[src/rtl/tdm_demux4_pkg.sv]
// Shared definitions for the 4-slot TDM receive path.
package tdm_demux4_pkg;

  localparam int unsigned NUM_SLOTS = 4;
  localparam int unsigned SLOT_W    = 2;

  typedef enum logic {
    HUNT = 1'b0,
    LOCK = 1'b1
  } state_e;

endpackage

[src/rtl/tdm_demux4.sv]
// 1:4 TDM demultiplexer: slot-aligned capture of a framed stream into four
// channel outputs, published atomically once per complete frame.
module tdm_demux4
  import tdm_demux4_pkg::*;
#(
  parameter int WIDTH = 1,
  parameter int CNT_W = 8
) (
  input  logic             clk,
  input  logic             rst_n,
  input  logic             in_valid,
  input  logic             in_sync,
  input  logic [WIDTH-1:0] f,
  output logic [WIDTH-1:0] w0,
  output logic [WIDTH-1:0] w1,
  output logic [WIDTH-1:0] w2,
  output logic [WIDTH-1:0] w3,
  output logic             out_valid,
  output logic             sync_err,
  output logic [CNT_W-1:0] frame_cnt
);

  state_e              state_q;
  logic [SLOT_W-1:0]   slot_q;
  logic [WIDTH-1:0]    sh0_q, sh1_q, sh2_q;
  logic [WIDTH-1:0]    w0_q, w1_q, w2_q, w3_q;
  logic                out_valid_q, sync_err_q;
  logic [CNT_W-1:0]    frame_cnt_q;

  always_ff @(posedge clk) begin
    if (!rst_n) begin
      state_q     <= HUNT;
      slot_q      <= '0;
      sh0_q       <= '0;
      sh1_q       <= '0;
      sh2_q       <= '0;
      w0_q        <= '0;
      w1_q        <= '0;
      w2_q        <= '0;
      w3_q        <= '0;
      out_valid_q <= 1'b0;
      sync_err_q  <= 1'b0;
      frame_cnt_q <= '0;
    end else begin
      out_valid_q <= 1'b0;
      sync_err_q  <= 1'b0;
      if (in_valid) begin
        unique case (state_q)
          HUNT: begin
            if (in_sync) begin
              sh0_q   <= f;
              slot_q  <= SLOT_W'(1);
              state_q <= LOCK;
            end
          end
          LOCK: begin
            if (in_sync) begin
              // An early sync aborts the partial frame and restarts at slot 0.
              if (slot_q != '0) sync_err_q <= 1'b1;
              sh0_q  <= f;
              slot_q <= SLOT_W'(1);
            end else begin
              unique case (slot_q)
                2'd0: begin
                  sync_err_q <= 1'b1;
                  state_q    <= HUNT;
                end
                2'd1: begin
                  sh1_q  <= f;
                  slot_q <= 2'd2;
                end
                2'd2: begin
                  sh2_q  <= f;
                  slot_q <= 2'd3;
                end
                default: begin
                  w0_q        <= sh0_q;
                  w1_q        <= sh1_q;
                  w2_q        <= sh2_q;
                  w3_q        <= f;
                  out_valid_q <= 1'b1;
                  frame_cnt_q <= frame_cnt_q + CNT_W'(1);
                  slot_q      <= '0;
                end
              endcase
            end
          end
          default: state_q <= HUNT;
        endcase
      end
    end
  end

  assign w0        = w0_q;
  assign w1        = w1_q;
  assign w2        = w2_q;
  assign w3        = w3_q;
  assign out_valid = out_valid_q;
  assign sync_err  = sync_err_q;
  assign frame_cnt = frame_cnt_q;

endmodule
[config.mk]
export PLATFORM = asap7
export DESIGN_NAME = tdm_demux4
export DESIGN_NICKNAME = d
export VERILOG_FILES = /design/src/rtl/tdm_demux4_pkg.sv /design/src/rtl/tdm_demux4.sv
export SDC_FILE = /design/constraint.sdc
export NUM_CORES = 1
export LEC_CHECK = 0
export BUFFER_PORTS_ARGS = -buffer_cell BUFx2_ASAP7_75t_R
export CORE_MARGIN = 1.2
export CORE_UTILIZATION = 35
export CORNER = WC
export DETAILED_ROUTE_END_ITERATION = 10
export PLACE_DENSITY = 0.55
export SYNTH_ARGS = -nofsm -noshare
export SYNTH_HDL_FRONTEND = slang
export SYNTH_SLANG_ARGS = --single-unit
[constraint.sdc]
# times in ps, capacitances in fF
create_clock -name clk -period 805 [get_ports clk]
set_clock_uncertainty 20 [all_clocks]
set_input_delay 40.25 -clock clk [delete_from_list [all_inputs] [get_ports clk]]
set_output_delay 40.25 -clock clk [all_outputs]
set_load 10 [all_outputs]
# Yosys cells after proc, flatten, opt, wreduce, memory -nomap -nowiden
# Index checks and enable logic that the tools add are counted.
# W data, S select, Z words.
[op_classes]
n_eq_ne = 4
addsub = 1
bitwise = 5
n_reduce_logical = 10
mux = 13
[ops]
columns = ["cell", "n"]
rows = [
  ["$reduce_and A4 Y1", 3],
  ["$add A8 B1 Y8 const B", 1],
  ["$mux W1", 8],
  ["$pmux W2 S3", 1],
  ["$reduce_and A3 Y1", 2],
  ["$not A1 Y1", 5],
  ["$mux W2", 2],
  ["$pmux W2 S2", 1],
  ["$reduce_or A4 Y1", 1],
  ["$ne A3 B3 Y1 const B", 1],
  ["$reduce_or A3 Y1", 1],
  ["$eq A2 B1 Y1 const B", 1],
  ["$eq A2 B2 Y1 const B", 1],
  ["$logic_not A2 Y1", 1],
  ["$ne A2 B2 Y1 const B", 1],
  ["$pmux W1 S2", 1],
  ["$reduce_and A2 Y1", 1],
  ["$reduce_bool A2 Y1", 1],
]
[totals]
ff_bits = 20
output_inout_bits = 14

# Logic depth before layout (Yosys ltp)
# Gate-level depths: netlist of the first run.
[depth]
ltp_word = 4
ltp_mapped = 7
depth_no_buf = 4

# Worst setup path before layout of the first run
# OpenSTA, ideal clock, no wires.
[synth_path]
path_kind = "reg2reg"
start = "register frame_cnt_q[0] (netlist: frame_cnt[0])"
end = "register frame_cnt_q[7] (netlist: frame_cnt[7])"
setup_time_ps = 28.6
path_stages_with_launch = 5
arrival_time_ps = 372.4
required_time_ps = 756.4
path_slack_ps = 383.9
path_cell_list = "DFFHQNx1 -> INVx1 -> AND5x1 -> AND5x1 -> AO21x1"
[synth_between]
elab_chain_cells = 1
[synth_lines]
columns = ["element", "line_no", "text"]
rows = [
  ["from (decl)", "tdm_demux4.sv:28", "logic [CNT_W-1:0] frame_cnt_q;"],
  ["from (signal assigned)", "tdm_demux4.sv:82", "frame_cnt_q <= frame_cnt_q + CNT_W'(1);"],
  ["$add A8 B1 Y8", "tdm_demux4.sv:82", ""],
]
# No other way between the ends.
# A chain may end at the register's enable or synchronous reset.

# Final worst setup path of the first run
[layout_path]
start = "register slot_q[0]"
end = "register frame_cnt_q[5] (netlist: frame_cnt[5])"
[layout_between]
elab_chain_cells = 4
elab_cells_between_ends = 6
classes_between = "eq/ne: 2; bitwise: 1; reduce/logical: 3"
[layout_lines]
columns = ["element", "line_no", "text"]
rows = [
  ["from (decl)", "tdm_demux4.sv:24", "logic [SLOT_W-1:0] slot_q;"],
  ["from (signal assigned)", "tdm_demux4.sv:33", "slot_q <= '0;"],
  ["from (signal assigned)", "tdm_demux4.sv:52", "slot_q <= SLOT_W'(1);"],
  ["from (signal assigned)", "tdm_demux4.sv:61", "slot_q <= SLOT_W'(1);"],
  ["$eq A2 B2 Y1 (tied with other cells)", "tdm_demux4.sv:63", "unique case (slot_q)"],
  ["$reduce_or A3 Y1 (no line) *", "--", ""],
  ["$not A1 Y1 (no line) *", "--", ""],
  ["$reduce_and A4 Y1 (no line) *", "--", ""],
]
# Every way passes the cells marked *; elsewhere a longest branch is shown, timed or not.

==> run summary, run 1 <==
outcome: complete, no violations
via density per instance: 5.38
Vias: 910
Worst EP arrival: 430 ps
MaxCap Viol Count: 0
Synth cell types: 23
power per cell area: 2320 nW/um^2
Total Routing Usage GR: 3.79%
Max H-tree Level: 1
Post-layout nets: 131
Rows: 22
gr ovfl total: 0
prevailing post-synth register cell: DFFHQNx1
Avg WL per Cell: 1.34 microns
Post CTS Setup Buffer Count: 0
Slew HR: 56.7%
CP required: 839 ps
most frequent cells in the layout: BUFx2, INVx1, DFFHQNx1, OA21x2, NAND2x1
multi-input logic area: 6.36 sq um
Clk Latency, worst-skew pair: 70 ps
Core Area: 37.2 sq um
DRT iter0 DRCs: 9
CP Launch Type: flop
Syn. warnings: 1
setup_tns: 0 ps
Peak VDD IR: 0.624 mV
Mapped Cells: 111
post-synthesis register bit count: 20
ratio of cells with drive above 1 in the final layout: 40.8%
post-synthesis sequential area ratio: 41.8%
post-synthesis simple-gate area fraction: 23.9%
critical path fanouts, max: 6
adder-cell area share of the yosys netlist: 0%
Port-buffer cells: 18
Worst-Margin Slew: 138 ps
Leakage: 204 nW
fin crit share: 49.2%
# clock sinks: 20
area grow syn2layout: 15.7%
global-route wire length before repair: 375 microns
Seq. cell area: 5.83 sq um
Root Driver: BUFx2
HPWL Detailed: 174 microns
number of global-route vias before repair: 886
Final Core Density: 43.4%
CTS clock-pin slew for the worst setup and hold paths: 58 ps
Crit. End Element: flop
Die Y-Extent: 8.72 microns
Async SR Flop Fraction: 0%
post-CTS sizing: 0
XOR/XNOR share of the synthesized area: 2.30%
syn nets: 116
I/O pins: 19
Synth Area per Inst: 0.126 sq um
most common cell after layout, fill and taps aside: BUFx2
Detailed Route WL: 226 microns
Die Area: 76.0 sq um
drt pass-1 iters: 2
DRC: 0
Post-DRT Antenna Nets: 0
post-synthesis compound-gate area fraction: 19.3%
RSZ-0062 raised after global routing: false
diodes inserted: 0
Max Clk Rate: 2520 MHz
largest family of logic cells by synthesized area: simple AND/OR/NAND/NOR gates
fill count: 202
Fin. Hold Viols: 0
max-slew violation count: 0
cts bufs inserted: 3
final number of setup-violating endpoints: 0
Setup CP Type: reg2reg
largest net degree at the start of global routing: 20
CTS tree: done
Max Buffers Root-to-Sink: 2
Post-Syn Area: 14.0 sq um
max reg flops: 8
fin crit period: 396 ps
GPL Wtd Cong: 0.470
die extent in x: 8.72 microns
initial core utilization: 37.5%
HP Class: in2reg
-- per-layer routing --
layer	wire, microns	vias up	GRT usage, %
M2	102	474	8.51
M7	0	-	0
M4	12	13	1.33
M6	0	0	0
M1	-	390	-
M3	101	33	6.78
M5	11	0	1.99
-- power by group --
part           switching (W)  internal (W)
Clock             0.00000742    0.00000345
Combinational     0.00000140    0.00000132
Sequential       0.000000341     0.0000233
Total             0.00000915     0.0000281
-- cell usage after synthesis (2+ instances only) --
| cell type | instances | area share, % |
|---|---|---|
| AND2x2 | 4 | 2.5 |
| AND3x1 | 6 | 3.8 |
| AND5x1 | 2 | 1.7 |
| AO21x1 | 3 | 1.9 |
| AO31x2 | 3 | 5.0 |
| BUFx2 | 8 | 4.2 |
| DFFHQNx1 | 20 | 42 |
| INVx1 | 20 | 6.3 |
| NAND2x1 | 8 | 5.0 |
| NOR2x1 | 5 | 3.1 |
| OA211x2 | 6 | 5.0 |
| OA21x2 | 9 | 6.6 |
| OR3x1 | 5 | 3.1 |
| OR4x1 | 2 | 1.5 |
| XNOR2x2 | 2 | 2.3 |
-- through the flow --
step / setup WS, ps / total power, W / cell area, sq um / cells / hold slack (ps)
detailed placement: 412 / 0.0000274 / 15.7 / 163 / 68.4
finish: 409 / 0.0000374 / 16.2 / 169 / 2.56
floorplan: 384 / 0.0000272 / 14.0 / 111 / 40.1
CTS: 408 / 0.0000375 / 16.2 / 169 / 1.55
global placement: 415 / 0.0000274 / 15.7 / 163 / 68.5
global route: 400 / 0.0000383 / 16.2 / 169 / 2.07
-- worst paths after layout --
| path | from | end | slack, ps | depth (start not counted) |
|---|---|---|---|---|
| worst max-delay path | slot_q[0]$_SDFFE_PN0P_ | frame_cnt[5]$_SDFFE_PN0P_ | 409 | 4 |
| worst min-delay path | rst_n | frame_cnt[1]$_SDFFE_PN0P_ | 3 | 2 |
| worst max register to register | slot_q[0]$_SDFFE_PN0P_ | frame_cnt[5]$_SDFFE_PN0P_ | 409 | 4 |
| worst min register to register | frame_cnt[5]$_SDFFE_PN0P_ | frame_cnt[5]$_SDFFE_PN0P_ | 69 | 1 |
-- cell families after synthesis --
family          Yosys count
compound gates           22
xor+xnor                  2
buf+inv                  31
flops                    20
simple gates             36
-- critical path: stages (launching register included) --
cell	delay [ps]
DFFHQNx1	116
OR3x1	59
OR5x1	93
OR4x1	72
AOI21x1	20
-- repair_timing --
| action | 4_1_cts | 5_1_grt |
|---|---|---|
| setup endpoints to repair | 0 | 0 |
| hold buffers | 2 | 0 |
| hold endpoints to repair | 4 | 0 |
-- layout make-up --
type	count	area share [%]
Sequential cell	20	36.1
Multi-Input combinational cell	60	39.4
Clock buffer	3	1.35
Tap cell	44	7.94
Timing Repair Buffer	20	9.03
Inverter	21	5.78
Clock inverter	1	0.451
No activity file was read; power rests on OpenSTA's default activity.
==> run 2, diff against run 1 <==
--- a/config.mk
+++ b/config.mk
@@ -5,12 +5,13 @@
 export SDC_FILE = /design/constraint.sdc
 export NUM_CORES = 1
 export LEC_CHECK = 0
+export ABC_AREA = 1
 export BUFFER_PORTS_ARGS = -buffer_cell BUFx2_ASAP7_75t_R
 export CORE_MARGIN = 1.2
 export CORE_UTILIZATION = 35
 export CORNER = WC
 export DETAILED_ROUTE_END_ITERATION = 10
-export PLACE_DENSITY = 0.55
+export PLACE_DENSITY = 0.56
 export SYNTH_ARGS = -nofsm -noshare
 export SYNTH_HDL_FRONTEND = slang
 export SYNTH_SLANG_ARGS = --single-unit
==> constraint.sdc (replaced) <==
# times in ps, capacitances in fF
create_clock -name clk -period 350 [get_ports clk]
set_clock_uncertainty 20 [all_clocks]
set_input_delay 17.5 -clock clk [delete_from_list [all_inputs] [get_ports clk]]
set_output_delay 17.5 -clock clk [all_outputs]
set_load 10 [all_outputs]
==> run summary, run 2 <==
prevailing post-synth register cell: DFFHQNx1
largest delay contributor family on the critical path: flip-flops
Setup CP Type: reg2reg
setup_tns: 0 ps (unchanged)
outcome: complete, no violations
MaxCap Viol Count: 0 (unchanged)
Leakage: 249 nW (+22%)
# clock sinks: 20 (unchanged)
diodes inserted: 0 (unchanged)
HP Class: in2reg
GPL Wtd Cong: 0.469 (-0.15%)
DRC: 0 (unchanged)
most common cell after layout, fill and taps aside: BUFx2
post-synthesis simple-gate area fraction: 28.0% (+4.1 points)
Worst-Margin Slew: 161 ps (+22.6 ps)
Vias: 1072 (+18%)
Post-DRT Antenna Nets: 0 (unchanged)
syn nets: 130 (+12%)
number of global-route vias before repair: 1061 (+20%)
Final Core Density: 46.4% (+3.0 points)
ratio of cells with drive above 1 in the final layout: 42.4% (+1.6 points)
CP required: 388 ps (-451 ps)
Hold WS: 5.63 ps (+3.06 ps)
critical path fanouts, max: 3 (-3)
global-route wire length before repair: 463 microns (+23%)
post-CTS sizing: 0 (unchanged)
Detailed Route WL: 260 microns (+15%)
adder-cell area share of the yosys netlist: 0% (unchanged)
Avg WL per Cell: 1.22 microns (-8.7%)
Syn. warnings: 1 (unchanged)
Die Area: 84.7 sq um (+11%)
RSZ-0062 raised after global routing: false
Synth cell types: 24 (+4.3%)
cts bufs inserted: 3 (unchanged)
post-synthesis compound-gate area fraction: 23.5% (+4.2 points)
flop2flop setup slack: 18 ps (-391 ps)
Worst EP arrival: 369 ps (-60 ps)
setup slack after layout: 18.3 ps (-391 ps)
Max Clk Rate: 3010 MHz (+19%)
Peak VDD IR: 1.29 mV (+110%)
fin crit share: 94.8% (+46 points)
largest net degree at the start of global routing: 13 (-35%)
Synth top area share: 36.0% (-5.8 points)
drt pass-1 iters: 2 (unchanged)
initial core utilization: 37.0% (-0.51 points)
CTS clock-pin slew for the worst setup and hold paths: 62 ps (+4 ps)
Max Buffers Root-to-Sink: 2 (unchanged)
I/O pins: 19 (unchanged)
Post-Syn Area: 16.2 sq um (+16%)
die extent in x: 9.20 microns (+5.6%)
highest-delay cell along the critical path: DFFHQNx1
post-synthesis sequential area ratio: 36.0% (-5.8 points)
fin crit period: 332 ps (-64.5 ps)
Mapped Cells: 125 (+13%)
CP Launch Type: flop
Fin. Hold Viols: 0 (unchanged)
Die Y-Extent: 9.20 microns (+5.6%)
Total Routing Usage GR: 4.10% (+0.31 points)
Rows: 24 (+9.1%)
pre-CTS setup slack: 10.6 ps (-401 ps)
Async SR Flop Fraction: 0% (unchanged)
via density per instance: 5.03 (-6.5%)
max reg flops: 8 (unchanged)
post-synthesis register bit count: 20 (unchanged)
gr ovfl total: 0 (unchanged)
HPWL Detailed: 209 microns (+20%)
Synth Area per Inst: 0.130 sq um (+3.0%)
Crit. End Element: flop
CTS tree: done
cell taking the most area after synthesis: DFFHQNx1
DRT iter0 DRCs: 13 (+4)
Slew HR: 49.7% (-7.1 points)
final number of setup-violating endpoints: 0 (unchanged)
Clk Latency, worst-skew pair: 71 ps (about the same)
CP max stage delay: 105 ps (-11 ps)
Post-layout nets: 171 (+31%)
power per cell area: 4540 nW/um^2 (+96%)
crit path cell chain: BUFx2, INVx1, NAND2x1, NAND2x1, OAI21x1, BUFx2, AOI21x1
largest family of logic cells by synthesized area: simple AND/OR/NAND/NOR gates
CP bufs+invs: 3 (+3)
area grow syn2layout: 25.4%
Root Driver: BUFx2
max-slew violation count: 0 (unchanged)
most frequent cells in the layout: BUFx2, INVx1, DFFHQNx1, AOI21x1, NOR2x1
synth top area cells: DFFHQNx1, AOI21x1, INVx1
Core Area: 43.7 sq um (+18%)
XOR/XNOR share of the synthesized area: 1.98% (-0.32 points)
Post-synth top cells: DFFHQNx1, INVx1, AOI21x1
Port-buffer cells: 18 (unchanged)
Max H-tree Level: 1 (unchanged)
-- run 2: cell count changes in the layout (fill, tap and decap cells not counted), sizes merged, moves of 4 or more --
| cell | previous run | this run |
|---|---|---|
| OA211 | 6 | 0 |
| BUF | 23 | 45 |
| NOR2 | 5 | 16 |
| AOI21 | 1 | 17 |
| OAI21 | 0 | 6 |
| NAND2 | 8 | 12 |
| OA21 | 9 | 5 |
-- run 2: layer usage --
metal  vias to the layer above  wire (microns)  GRT usage, %  part of all wire [%]
M7                           -               0             0                     0
M1                         467               -             -                     -
M5                           0               6          1.13                   2.3
M2                         553             108          9.13                    42
M3                          43             127          7.91                    49
M6                           0               0             0                     0
M4                           9              17          1.70                   6.5
-- run 2: repair_timing --
item                                    CTS  global route
pin swaps                                 0             2
hold buffers                              8             0
endpoints found under the setup margin    4             3
setup buffers                             3             6
endpoints found under the hold margin    13             0
-- run 2: worst paths after layout --
check | from | cells past startpoint | endpoint
setup / recovery | slot_q[1]$_SDFFE_PN0P_ | 7 | slot_q[0]$_SDFFE_PN0P_
hold / removal | f | 4 | sh1_q$_SDFFE_PN0P_
setup reg to reg | slot_q[1]$_SDFFE_PN0P_ | 7 | slot_q[0]$_SDFFE_PN0P_
hold reg to reg | sh0_q$_SDFFE_PN0P_ | 1 | w0$_SDFFE_PN0P_
-- run 2: logic make-up after synthesis --
| family | Yosys count |
|---|---|
| AOI/OAI and AO/OA | 34 |
| buffers and inverters | 29 |
| xor gates and xnor gates | 2 |
| DFF | 20 |
| and+or+nand+nor | 40 |
-- run 2: cell type report --
| type | instances | area [sq um] |
|---|---|---|
| Tap cell | 48 | 1.40 |
| Clock inverter | 1 | 0.0729 |
| Clock buffer | 3 | 0.219 |
| Sequential cell | 20 | 5.83 |
| Timing Repair Buffer | 42 | 3.08 |
| Fill cell | 253 | 23.4 |
| Inverter | 23 | 1.05 |
| Multi-Input combinational cell | 76 | 8.66 |
-- run 2: power by group --
part	leakage, nW	switching [W]	internal [W]
Combinational	194	0.00000660	0.00000493
Clock	3.89	0.0000177	0.00000795
Sequential	51.1	0.000000795	0.0000540
-- run 2: tightest hold or removal path: stages --
cell	delay [ps]
BUFx2	23
BUFx2	29
AND3x1	24
OA21x2	34
-- run 2: metrics by stage --
step	cell area (sq um)	power, W	std cells
final	20.3	0.0000922	213
after CTS	19.9	0.0000923	207
after global routing	20.3	0.0000946	213
after floorplan	16.2	0.0000656	125
after detailed placement	18.8	0.0000671	192
after global placement	18.8	0.0000670	192
==> run 3, diff against run 2 <==
--- a/config.mk
+++ b/config.mk
@@ -7,11 +7,13 @@
 export LEC_CHECK = 0
 export ABC_AREA = 1
 export BUFFER_PORTS_ARGS = -buffer_cell BUFx2_ASAP7_75t_R
+export CELL_PAD_IN_SITES_DETAIL_PLACEMENT = 2
+export CELL_PAD_IN_SITES_GLOBAL_PLACEMENT = 2
 export CORE_MARGIN = 1.2
-export CORE_UTILIZATION = 35
+export CORE_UTILIZATION = 33
 export CORNER = WC
 export DETAILED_ROUTE_END_ITERATION = 10
-export PLACE_DENSITY = 0.56
+export PLACE_DENSITY = 0.75
 export SYNTH_ARGS = -nofsm -noshare
 export SYNTH_HDL_FRONTEND = slang
 export SYNTH_SLANG_ARGS = --single-unit
==> run summary, run 3 (synthesized netlist as in run 2, its figures left out) <==
setup_tns: 0 ps (unchanged)
DRC: 0 (unchanged)
Fin. Hold Viols: 0 (unchanged)
Core Area: 46.7 sq um (+6.7%)
CP required: 313 ps (-75 ps)
Worst EP arrival: 296 ps (-73 ps)
fill count: 329 (+30%)
largest net degree at the start of global routing: 12 (-1)
Die Y-Extent: 9.41 microns (+2.2%)
multi-input logic area: 8.66 sq um (unchanged)
HP Class: in2reg
internal power: 0.0000693 W (+3.7%)
# clock sinks: 20 (unchanged)
Vias: 1072 (unchanged)
I/O pins: 19 (unchanged)
Seq. cell area: 5.83 sq um (unchanged)
Hold WS: 9.08 ps (+3.46 ps)
Slew HR: 48.3% (-1.4 points)
WL M2: 117 microns (+8.3%)
max reg flops: 8 (unchanged)
power per cell area: 4630 nW/um^2 (+1.9%)
GPL Wtd Cong: 0.487 (+3.8%)
CTS clock-pin slew for the worst setup and hold paths: 56 ps (-5 ps)
CTS tree: done
final number of setup-violating endpoints: 0 (unchanged)
Root Driver: BUFx2
Total Routing Usage GR: 4.55% (+0.45 points)
die extent in x: 9.41 microns (+2.2%)
outcome: complete, no violations
highest routed layer: M5
switch share: 25.6% (-1.7 points)
diodes inserted: 0 (unchanged)
DRT iter0 DRCs: 6 (-7)
Crit. End Element: output port
power share of the combinational group: 11.8% (-0.9 points)
drt pass-1 iters: 2 (unchanged)
critical path fanouts, max: 5 (+2)
Die Area: 88.5 sq um (+4.5%)
most common cell after layout, fill and taps aside: BUFx2
Peak VDD IR: 0.955 mV (-26%)
area grow syn2layout: 24.8%
Leakage: 249 nW (about the same)
max-slew violation count: 0 (unchanged)
clock power share: 29.6% (+1.8 points)
global-route wire length before repair: 513 microns (+11%)
Rows: 25 (+4.2%)
M3 WL post-DR: 150 microns (+18%)
most frequent cells in the layout: BUFx2, INVx1, DFFHQNx1, AOI21x1, NOR2x1
HPWL Detailed: 242 microns (+16%)
Final Core Density: 43.3% (-3.1 points)
initial core utilization: 34.7% (-2.3 points)
Worst-Margin Slew: 166 ps (+4.50 ps)
Flop pwr share: 58.6% (-0.9 points)
fin crit period: 333 ps (+1.74 ps)
MaxCap Viol Count: 0 (unchanged)
RSZ-0062 raised after global routing: false
CP Launch Type: flop
number of global-route vias before repair: 1173 (+11%)
Port-buffer cells: 18 (unchanged)
gr ovfl total: 0 (unchanged)
Max Buffers Root-to-Sink: 2 (unchanged)
Max H-tree Level: 1 (unchanged)
Post-layout nets: 168 (-1.8%)
Max Clk Rate: 3000 MHz (-0.52%)
Setup CP Type: reg2out
ratio of cells with drive above 1 in the final layout: 41.4% (-1.1 points)
via density per instance: 5.06 (+0.47%)
cts bufs inserted: 3 (unchanged)
Detailed Route WL: 294 microns (+13%)
Post-DRT Antenna Nets: 0 (unchanged)
Net Switching: 0.0000239 W (-4.8%)
fin crit share: 95.3% (+0.50 points)
Clk Latency, worst-skew pair: 68 ps (-3 ps)
Avg WL per Cell: 1.39 microns (+14%)
M4 wire len: 15 microns (-12%)
run 3: cell types whose count changed in the layout (fill, tap and decap cells not counted):
cell    delta
BUFx3      +1
INVx3      -1
BUFx2      -4
BUFx4f     +1
run 3: repair_timing:
action / in CTS / in global routing
pin swaps: 0 / 1
hold buffers: 5 / 0
cloned: 0 / 0
endpoints found under the hold margin: 9 / 0
setup buffers: 2 / 6
gates resized for setup: 1 / 1
endpoints found under the setup margin: 4 / 3
run 3: power by group through the flow:
stage	logic [W]	clock network [W]	registers [W]
after global placement	0.0000100	0	0.0000572
after CTS	0.0000112	0.0000284	0.0000548
final	0.0000110	0.0000276	0.0000548
after global routing	0.0000117	0.0000296	0.0000549
after detailed placement	0.0000102	0	0.0000572
after floorplan	0.00000841	0	0.0000572
run 3: metal layers:
metal | vias to the layer above | track usage, %
M7 | - | 0
M6 | 0 | 0
M5 | 0 | 1.78
M4 | 12 | 1.53
M3 | 25 | 9.68
M2 | 574 | 8.98
M1 | 461 | -
run 3: final timing paths:
path	startpoint	to	slack [ps]	depth (start not counted)
worst max-delay path	frame_cnt[1]$_SDFFE_PN0P_	frame_cnt[1]	17	3
worst min-delay path	f	sh1_q$_SDFFE_PN0P_	9	4
worst max register to register	slot_q[0]$_SDFFE_PN0P_	slot_q[1]$_SDFFE_PN0P_	19	5
worst min register to register	sh0_q$_SDFFE_PN0P_	w0$_SDFFE_PN0P_	63	1
run 3: cell type report:
| class | count | area share [%] |
|---|---|---|
| Multi-Input combinational cell | 76 | 42.9 |
| Sequential cell | 20 | 28.9 |
| Timing Repair Buffer | 39 | 14.2 |
| Tap cell | 50 | 7.22 |
| Inverter | 23 | 5.19 |
| Clock buffer | 4 | 1.66 |
run 3: critical path: stages, from the launching register on:
cell	delay [ps]
DFFHQNx1	108
BUFx2	53
INVx1	18
BUFx3	47
run 3: metrics by stage:
stage / cell area, sq um / std cells / total power [W] / setup slack, ps
4_1_cts: 19.8 / 206 / 0.0000944 / 1.77
3_3_place_gp: 18.9 / 195 / 0.0000672 / 17.4
5_1_grt: 20.2 / 212 / 0.0000963 / 4.77
2_1_floorplan: 16.2 / 125 / 0.0000656 / 7.45
6_report: 20.2 / 212 / 0.0000935 / 16.6
3_5_place_dp: 18.9 / 195 / 0.0000674 / 7.06
